$ cat src/rtl/fifo_wr_arbiter.sv
// Round-robin write-port arbiter for two producers sharing one FIFO,
// with a per-ownership burst limit and empty-gated consumer reads.
module fifo_wr_arbiter #(
   parameter int unsigned BURST = 4,
   parameter int unsigned WIDTH = 8
) (
   input  logic             clk,
   input  logic             rst,
   input  logic             req0,
   input  logic [WIDTH-1:0] data0,
   output logic             gnt0,
   input  logic             req1,
   input  logic [WIDTH-1:0] data1,
   output logic             gnt1,
   input  logic             fifo_full,
   input  logic             fifo_empty,
   output logic             fifo_write,
   output logic [WIDTH-1:0] fifo_wdata,
   input  logic             rd_req,
   output logic             fifo_read,
   output logic             rd_ack,
   output logic [1:0]       owner,
   output logic [15:0]      wr_total
);

   localparam int unsigned CNT_W = 8;
   localparam logic [CNT_W-1:0] LAST = CNT_W'(BURST - 1);

   typedef enum logic [1:0] {
      IDLE = 2'b00,
      OWN0 = 2'b01,
      OWN1 = 2'b10
   } state_t;

   state_t           state;
   state_t           state_next;
   logic [CNT_W-1:0] burst_cnt;
   logic [CNT_W-1:0] burst_cnt_next;
   logic             rr_next;
   logic             rr_next_d;

   // Read side: consumer pop is only forwarded when the FIFO has data.
   assign fifo_read = rd_req & ~fifo_empty & rst;
   assign rd_ack    = fifo_read;
   assign owner     = state;

   // State register.
   always_ff @(posedge clk or negedge rst) begin
      if (!rst) state <= IDLE;
      else      state <= state_next;
   end

   // Next-state, burst counter and round-robin pointer update.
   always_comb begin
      state_next     = state;
      burst_cnt_next = burst_cnt;
      rr_next_d      = rr_next;
      case (state)
         IDLE: begin
            burst_cnt_next = '0;
            if (req0 && req1) state_next = rr_next ? OWN1 : OWN0;
            else if (req0)    state_next = OWN0;
            else if (req1)    state_next = OWN1;
         end
         OWN0: begin
            if (!req0) begin
               state_next     = req1 ? OWN1 : IDLE;
               rr_next_d      = 1'b1;
               burst_cnt_next = '0;
            end else if (gnt0 && burst_cnt == LAST) begin
               burst_cnt_next = '0;
               if (req1) begin
                  state_next = OWN1;
                  rr_next_d  = 1'b0;
               end
            end else if (gnt0) begin
               burst_cnt_next = burst_cnt + CNT_W'(1);
            end
         end
         OWN1: begin
            if (!req1) begin
               state_next     = req0 ? OWN0 : IDLE;
               rr_next_d      = 1'b0;
               burst_cnt_next = '0;
            end else if (gnt1 && burst_cnt == LAST) begin
               burst_cnt_next = '0;
               if (req0) begin
                  state_next = OWN0;
                  rr_next_d  = 1'b1;
               end
            end else if (gnt1) begin
               burst_cnt_next = burst_cnt + CNT_W'(1);
            end
         end
         default: state_next = IDLE;
      endcase
   end

   // Write-side outputs: the owner is granted whenever the FIFO has room.
   always_comb begin
      gnt0       = 1'b0;
      gnt1       = 1'b0;
      fifo_wdata = '0;
      case (state)
         OWN0: begin
            gnt0 = rst & req0 & ~fifo_full;
            if (gnt0) fifo_wdata = data0;
         end
         OWN1: begin
            gnt1 = rst & req1 & ~fifo_full;
            if (gnt1) fifo_wdata = data1;
         end
         default: ;
      endcase
      fifo_write = gnt0 | gnt1;
   end

   // Burst counter and round-robin preference.
   always_ff @(posedge clk or negedge rst) begin
      if (!rst) begin
         burst_cnt <= '0;
         rr_next   <= 1'b0;
      end else begin
         burst_cnt <= burst_cnt_next;
         rr_next   <= rr_next_d;
      end
   end

   // Running count of accepted writes, wrapping naturally.
   always_ff @(posedge clk or negedge rst) begin
      if (!rst)            wr_total <= '0;
      else if (fifo_write) wr_total <= wr_total + 16'd1;
   end

endmodule

$ cat config.mk
export PLATFORM = ihp-sg13g2
export DESIGN_NAME = fifo_wr_arbiter
export DESIGN_NICKNAME = d
export VERILOG_FILES = /design/src/rtl/fifo_wr_arbiter.sv
export SDC_FILE = /design/constraint.sdc
export NUM_CORES = 1
export LEC_CHECK = 0
export BUFFER_PORTS_ARGS = -buffer_cell sg13g2_buf_2
export CORE_MARGIN = 35
export CORE_UTILIZATION = 51
export DETAILED_ROUTE_END_ITERATION = 8
export GPL_TIMING_DRIVEN = 1
export HOLD_SLACK_MARGIN = 0.15
export PLACE_DENSITY = 0.81
export SYNTH_ARGS = -nofsm -noshare
export SYNTH_HDL_FRONTEND = slang
export SYNTH_SLANG_ARGS = --single-unit
$ cat constraint.sdc
create_clock -name clk -period 1.45 [get_ports clk]
set_clock_uncertainty 0.2 [all_clocks]
set_input_delay 0.0725 -clock clk [delete_from_list [all_inputs] [get_ports clk]]
set_output_delay 0.0725 -clock clk [all_outputs]
set_load 0.01 [all_outputs]
After elaboration in Yosys (flattened, before gate mapping) --
Index checks and enable logic that the tools add are counted.
Storage, ports and cells: bits in registers 27, bits of input ports 23, output and inout bits 31, word-level logic and storage cells 64
Operators by class: reductions and logical operators 9, bitwise gates (word level) 9, add/sub/neg operators 2, eq/ne operators 9, muxes and demuxes 31
Operator list (number):
- two-way mux 8 bit | 8
- case mux 8 bit (3 select lines) | 1
- two-way mux 2 bit | 10
- adder 16 x 1 -> 16 bit, second input constant | 1
- case mux 8 bit (2 select lines) | 1
- inequality test 3 bit, second input constant | 4
- two-way mux 1 bit | 9
- adder 8 x 1 -> 8 bit, second input constant | 1
- equality test 8 x 2 -> 1 bit, second input constant | 1
- inequality test 4 bit, second input constant | 2
- bitwise AND 1 bit | 6
- case mux 2 bit (3 select lines) | 1
- AND reduction 3 bit | 2
- AND reduction 5 bit | 1
- logical AND 1 bit | 3
- nonzero test 3 bit | 1
- equality test 2 x 1 -> 1 bit, second input constant | 1
- equality test 2 bit, second input constant | 1
- zero test 2 bit | 1
- NOT 1 bit | 2
- case mux 1 bit (2 select lines) | 1
- nonzero test 2 bit | 1
- bitwise OR 1 bit | 1

Logic depth before layout (Yosys ltp) --
Gate-level depths: netlist of run 1.
word-level depth 7, gate-level depth with buffers 7, mapped depth without buffers 5

Worst setup path after synthesis of run 1 --
OpenSTA, ideal clock, no wires.
kind reg-to-reg, from register state[1] (netlist: owner[1]), to register wr_total[10], path slack 0.051 ns, stages on the path, launching flop included 8, data required time 1.127 ns, period minus slack after synthesis 1.399 ns, library setup time 0.123 ns, arrival 1.075 ns, cell sequence dfrbpq_1 -> buf_16 -> nor2b_2 -> a22oi_1 -> buf_4 -> nor3_2 -> nand4_1 -> xnor2_1
Between the ends: longest elaborated chain between the ends 3
Ends and longest elaborated chain:
- from (decl) | line 35 | state_t state;
- from (signal assigned) | line 50 | else state <= state_next;
- equality test 2 x 1 -> 1 bit / equality test 2 bit (equally long branches) | line 104 | case (state)
- two-way mux 1 bit | line 104
- bitwise OR 1 bit (*) | line 115 | fifo_write = gnt0 | gnt1;
- to (signal assigned) | line 132 | else if (fifo_write) wr_total <= wr_total + 16'd1;
- to (decl) | line 23 | output logic [15:0] wr_total
Every way passes the cells marked *; elsewhere a longest branch is shown, timed or not. A chain may end at the register's enable or synchronous reset.

Worst setup path after layout of run 1 --
from register wr_total[0], to register wr_total[14]
Between the ends: longest elaborated chain between the ends 1
Ends and longest elaborated chain (line):
- adder 16 x 1 -> 16 bit | 132
No other way between the ends.

==> results.sh, run 1 <==
export IMPL_grt_pass1_vias=1383
export IMPL_p_leak_uw=0.1093
export IMPL_first_pass_iters=4
export IMPL_vias=1543
export IMPL_synth_seq_area_share_pct=49.26
export IMPL_fp_row_count=18
export IMPL_hold_viol=0
export IMPL_critPathCapture="wr_total[14]"
export IMPL_cts_tree="built"
export IMPL_final_antenna_net_count=0
export IMPL_crit_arrival_ns=1.33
export IMPL_ir_drop_v=0.006403
export IMPL_taps=0
export IMPL_max_stage_delay_ns=0.22
export IMPL_r2r_setup_slack_ns=-0.006
export IMPL_antenna_found_initial=0
export IMPL_diodes=0
export IMPL_setup_viol=1
export IMPL_fin_ws_ns=-0.006367
export IMPL_post_place_ws_ns=0.03833
export IMPL_grt_overflow_total=0
export IMPL_crit_buf_inv=1
export IMPL_wl_metal2_um=4513
export IMPL_wl_metal4_um=375
export IMPL_start_util_pct=54.45
export IMPL_fin_nets=275
export IMPL_wl_um=7612
export IMPL_violations="negative setup slack"
export IMPL_place_area_mm2=0.003148
export IMPL_die_h_um=142.6
export IMPL_reg2reg_from="wr_total[0]"
export IMPL_ys_flop_type="dfrbpq_1"
export IMPL_crit_fanout=8
export IMPL_io_pins=54
export IMPL_worstSetupPathDepth=6
export IMPL_synthCells=158
export IMPL_startpoint="wr_total[0]"
export IMPL_grt_max_degree=9
export IMPL_required_ns=1.33
export IMPL_drtIter0Drc=93
export IMPL_syn_area_per_cell_um2=17.00
export IMPL_root_buffer="buf_4"
export IMPL_critPathLaunchType="register"
export IMPL_cts_max_level=2
export IMPL_stdcell_area_mm2=0.003661
export IMPL_status="finished, violations left"
export IMPL_crit_top_cell="nand4_1"
export IMPL_drc_errors=0
export IMPL_period_minus_slack_ns=1.456
export IMPL_reg2reg_to="wr_total[14]"
export IMPL_slew_viol_final=0
export IMPL_hpwlAfterDp_um=5357
export IMPL_ys_seq_elements=27
export IMPL_clk_pin_slew_worst_paths_ns=0.05
export IMPL_drive_above_1_share_pct=27.89
export IMPL_slew_headroom_pct=91.05
export IMPL_io_buffers=53
export IMPL_synth_nets=181
export IMPL_wl_per_cell_um=30.33
export IMPL_drv_fanout=0
export IMPL_place_gp_congestion=0.5122
export IMPL_cts_sinks=27
export IMPL_crit_type="register to register"
export IMPL_ys_warn_count=1
export IMPL_synth_cell_types=29
export IMPL_coreArea_mm2=0.004932
export IMPL_rr_worst_depth=6
export IMPL_fmax_mhz=686.6
export IMPL_syn_to_final_growth_pct=36.35
export IMPL_via_per_inst=6.147
export IMPL_grt_first_pass_wirelength_um=9892
export IMPL_hp_class="input pin to register"
export IMPL_end_kind="register"
export IMPL_holdPathStages=5
export IMPL_dieWidth_um=142.6
export IMPL_clkLatencyLatePin_ns=0.20
export IMPL_numCtsBuffers=5
export IMPL_path_delay_family="simple AND/OR/NAND/NOR gates"
export IMPL_crit_slowest_cell="nand4_1"
export IMPL_hp_start="fifo_full"
export IMPL_crit_chain="and2_1 -> nand4_1 -> nor3_2 -> buf_8 -> nand4_1 -> xnor2_1"
export IMPL_max_cap_viol_count=0
export IMPL_worst_slew_pin_slew_ns=0.2244
export IMPL_fin_crit_sh_pct=100.4
export IMPL_mappedNetlistArea_mm2=0.002685
export IMPL_dr_wl_metal3_um=2723
export IMPL_cts_buffer_depth=2
export IMPL_die_area_mm2=0.02032
export IMPL_p_per_area_mw_per_mm2=483.9
export IMPL_grt_use_total_pct=4.517
[synthesized netlist by cell type, types with 6 or more instances]
cell	n	share of area, %
dfrbpq_1	27	49
nand2_1	13	3.5
nand3_1	13	4.4
nor2_1	13	3.5
xnor2_1	13	7.0
inv_1	11	2.2
a22oi_1	10	4.0
nand4_1	7	2.8
xor2_1	7	3.8
a21oi_1	6	2.0
o21ai_1	6	2.0
[power breakdown]
group          total (uW)  internal (uW)  switching (uW)
Combinational         357            193             164
Sequential           1130           1090            37.7
Clock                 287            130             157
Total                1770           1410             358
[worst min-delay path, delay by kind of cell]
family / cells / cell delay [ns]
xor gates and xnor gates: 1 / 0.09
and+or+nand+nor: 3 / 0.25
buffers and inverters: 1 / 0.06
[flip-flops by register name (all words and copies together) (netlist names)]
| register | count |
|---|---|
| owner | 2 |
| rr_next | 1 |
| burst_cnt | 8 |
| wr_total | 16 |
[placed cells by master, fill, tap and decap left out, drive strengths merged]
cell | netlist | routed
nand3b | 1 | 1
or4 | 1 | 1
dlygate4sd3 | 0 | 22
nand2 | 13 | 13
inv | 11 | 12
dfrbpq | 27 | 27
buf | 5 | 75
nand4 | 7 | 7
nor3 | 4 | 4
nor2 | 14 | 14
nor2b | 4 | 4
xnor2 | 13 | 13
nand3 | 13 | 13
nor4 | 2 | 2
and4 | 1 | 1
a22oi | 10 | 10
xor2 | 7 | 7
o21ai | 6 | 6
and2 | 5 | 5
a21oi | 6 | 6
and3 | 2 | 2
mux2 | 1 | 1
nand2b | 5 | 5
[logic make-up after synthesis]
family,count (synthesis),synth area share [%]
AND/OR/NAND/NOR,72,25.27
XOR/XNOR,20,10.81
AO/OA/AOI/OAI,22,8.095
multiplexers,1,0.6758
flip-flops,27,49.26
buffers and inverters,16,5.879
[cell type report]
cell class / count / area (um^2)
inverters: 11 / 59.88
fillers: 212 / 1270
repair buffers: 92 / 992.5
clock buffers: 5 / 72.58
clock inverters: 1 / 5.443
flip-flops and latches: 27 / 1323
multi-input cells: 115 / 1208
[per-layer routing]
metal | global-route usage [%] | up-vias | share of wire [%]
Metal5 | 0 | - | 0
Metal2 | 12.81 | 728 | 59
Metal4 | 0 | 0 | 4.9
Metal3 | 6.016 | 65 | 36
Metal1 | - | 750 | -
[per-stage QoR]
step / instances / setup TNS [ns] / utilization, % / total power (uW) / hold slack (ns)
2_1_floorplan: 158 / 0 / - / 1297 / -0.05696
3_3_place_gp: 217 / 0 / 63.83 / 1382 / 0.06539
3_5_place_dp: 217 / 0 / 63.83 / 1396 / 0.07257
4_1_cts: 235 / 0 / 69.43 / 1756 / -0.1320
5_1_grt: 251 / -0.2363 / 74.25 / 1829 / 0.1085
6_report: 251 / -0.006367 / 74.25 / 1772 / 0.1126
[worst min-delay path by stage]
| stage | endpoint | slack [ns] |
|---|---|---|
| floorplan | owner[0] | -0.06 |
| global placement | wr_total[2] | 0.07 |
| detailed placement | wr_total[2] | 0.07 |
| CTS | wr_total[2] | -0.13 |
| global route | wr_total[4] | 0.11 |
| finish | wr_total[4] | 0.11 |
[repair_timing]
item,CTS,global route
resized for setup,1,4
setup buffers,0,6
hold buffers,12,10
pin swaps,0,3
hold endpoints to repair,30,12
endpoints found under the setup margin,1,20
gates cloned,0,0
Note: power is estimated with default switching activity, not from simulation.
==> inputs of run 2 (changes only) <==
--- a/config.mk
+++ b/config.mk
@@ -7,11 +7,12 @@
 export LEC_CHECK = 0
 export BUFFER_PORTS_ARGS = -buffer_cell sg13g2_buf_2
 export CORE_MARGIN = 35
-export CORE_UTILIZATION = 51
+export CORE_UTILIZATION = 53
+export CTS_BUF_LIST = sg13g2_buf_2
 export DETAILED_ROUTE_END_ITERATION = 8
 export GPL_TIMING_DRIVEN = 1
 export HOLD_SLACK_MARGIN = 0.15
-export PLACE_DENSITY = 0.81
+export PLACE_DENSITY = 0.83
 export SYNTH_ARGS = -nofsm -noshare
 export SYNTH_HDL_FRONTEND = slang
 export SYNTH_SLANG_ARGS = --single-unit
==> results.sh, run 2 (synthesis results as in run 1) <==
export IMPL_wl_per_cell_um=29.04
export IMPL_rr_worst_depth=6
export IMPL_io_buffers=53
export IMPL_first_pass_iters=4
export IMPL_grt_first_pass_wirelength_um=10150
export IMPL_grt_max_degree=9
export IMPL_slew_headroom_pct=90.80
export IMPL_worst_slew_pin_slew_ns=0.2306
export IMPL_io_pins=54
export IMPL_r2r_setup_slack_ns=0.003
export IMPL_crit_fanout=6
export IMPL_coreArea_mm2=0.004834
export IMPL_wl_um=7696
export IMPL_dieWidth_um=141.2
export IMPL_wl_metal4_um=673
export IMPL_max_cap_viol_count=0
export IMPL_holdPathStages=1
export IMPL_critPathLaunchType="input pin"
export IMPL_grt_use_total_pct=4.704
export IMPL_crit_arrival_ns=1.35
export IMPL_tns_ns=0
export IMPL_clkLatencyLatePin_ns=0.21
export IMPL_stdcell_area_mm2=0.003749
export IMPL_wl_metal2_um=4437
export IMPL_period_minus_slack_ns=1.447
export IMPL_grt_overflow_total=0
export IMPL_fillers=186
export IMPL_power_uw=1735
export IMPL_most_common_layout_cells="62 x buf_2, 25 x buf_1, 23 x dfrbpq_1, 21 x dlygate4sd3_1"
export IMPL_root_buffer="buf_2"
export IMPL_hold_viol=0
export IMPL_cts_buffer_depth=2
export IMPL_numCtsBuffers=5
export IMPL_post_place_ws_ns=-0.01521
export IMPL_place_gp_congestion=0.5275
export IMPL_p_per_area_mw_per_mm2=462.7
export IMPL_setup_viol=0
export IMPL_antenna_found_initial=0
export IMPL_fp_row_count=18
export IMPL_end_kind="register"
export IMPL_drc_errors=0
export IMPL_via_per_inst=6.094
export IMPL_final_antenna_net_count=0
export IMPL_hpwlAfterDp_um=5526
export IMPL_final_util_pct=77.55
export IMPL_layout_commonest_cell="buf_2"
export IMPL_grt_pass1_vias=1385
export IMPL_crit_type="input pin to register"
export IMPL_cts_tree="built"
export IMPL_place_area_mm2=0.003133
export IMPL_taps=0
export IMPL_rsz0062_at_grt="yes"
export IMPL_slew_viol_final=0
export IMPL_fin_ws_ns=0.002529
export IMPL_start_util_pct=55.56
export IMPL_p_leak_uw=0.1001
export IMPL_cts_max_level=2
export IMPL_fin_nets=289
export IMPL_dr_wl_metal3_um=2585
export IMPL_drv_fanout=0
export IMPL_status="completed"
export IMPL_ir_drop_v=0.003156
export IMPL_die_area_mm2=0.01993
export IMPL_largest_reg_flops=16
export IMPL_fmax_mhz=690.9
export IMPL_clk_pin_slew_worst_paths_ns=0.09
export IMPL_vias=1615
export IMPL_largest_register="wr_total"
export IMPL_required_ns=1.35
export IMPL_drive_above_1_share_pct=29.06
export IMPL_hp_class="register to register"
export IMPL_syn_to_final_growth_pct=39.59
export IMPL_drtIter0Drc=132
export IMPL_diodes=0
export IMPL_fin_crit_sh_pct=99.83
export IMPL_die_h_um=141.2
export IMPL_cts_sinks=27
-- run 2: cell count changes in the layout (fill, tap and decap cells not counted), moves of 4 or more --
cell,delta
buf_1,+13
buf_4,-5
buf_2,+6
dfrbpq_1,-4
dfrbpq_2,+4
-- run 2: final timing paths --
check,from,to
hold reg to reg,wr_total[4],wr_total[4]
setup reg to reg,wr_total[0],wr_total[14]
max in group asynchronous,rst,wr_total[12]
hold / removal,wr_total[4],wr_total[4]
setup / recovery,rst,owner[0]
min in group asynchronous,rst,owner[0]
-- run 2: cell type report --
class	instances	area, um^2	share of cell area, %
clock buffers	5	45.36	1.210
inverters	11	59.88	1.597
flip-flops and latches	27	1330	35.48
clock inverters	1	5.443	0.1452
repair buffers	106	1094	29.19
multi-input cells	115	1214	32.38
-- run 2: routing by layer --
layer / global-route usage [%] / vias up / share of wire (%)
Metal4: 0.2941 / 0 / 8.7
Metal1: - / 779 / -
Metal3: 5.576 / 79 / 34
Metal5: 0 / - / 0
Metal2: 13.91 / 757 / 58
-- run 2: critical path, stage by stage --
cell,delay (ns)
buf_2,0.09
nand2b_1,0.14
dlygate4sd3_1,0.47
nor4_2,0.17
buf_2,0.15
nor3_1,0.06
a21oi_1,0.11
a21oi_1,0.09
-- run 2: through the flow --
step	instances	hold WS [ns]
after floorplan	158	-0.05696
after global placement	215	0.05602
after detailed placement	215	0.06826
after CTS	243	-0.1378
after global routing	265	0.1532
final	265	0.1351
-- run 2: timing repair --
action | in CTS | in global routing
gates resized for setup | 5 | 8
setup buffers | 1 | 21
endpoints found under the hold margin | 45 | 1
hold buffers | 21 | 1
endpoints found under the setup margin | 12 | 25
pin swaps | 0 | 8
-- run 2: report_power, final --
group	total (uW)	switching, uW	internal [uW]
clock	229	157	71.9
sequential	1130	45.0	1090
combinational	373	170	202
total	1730	372	1360
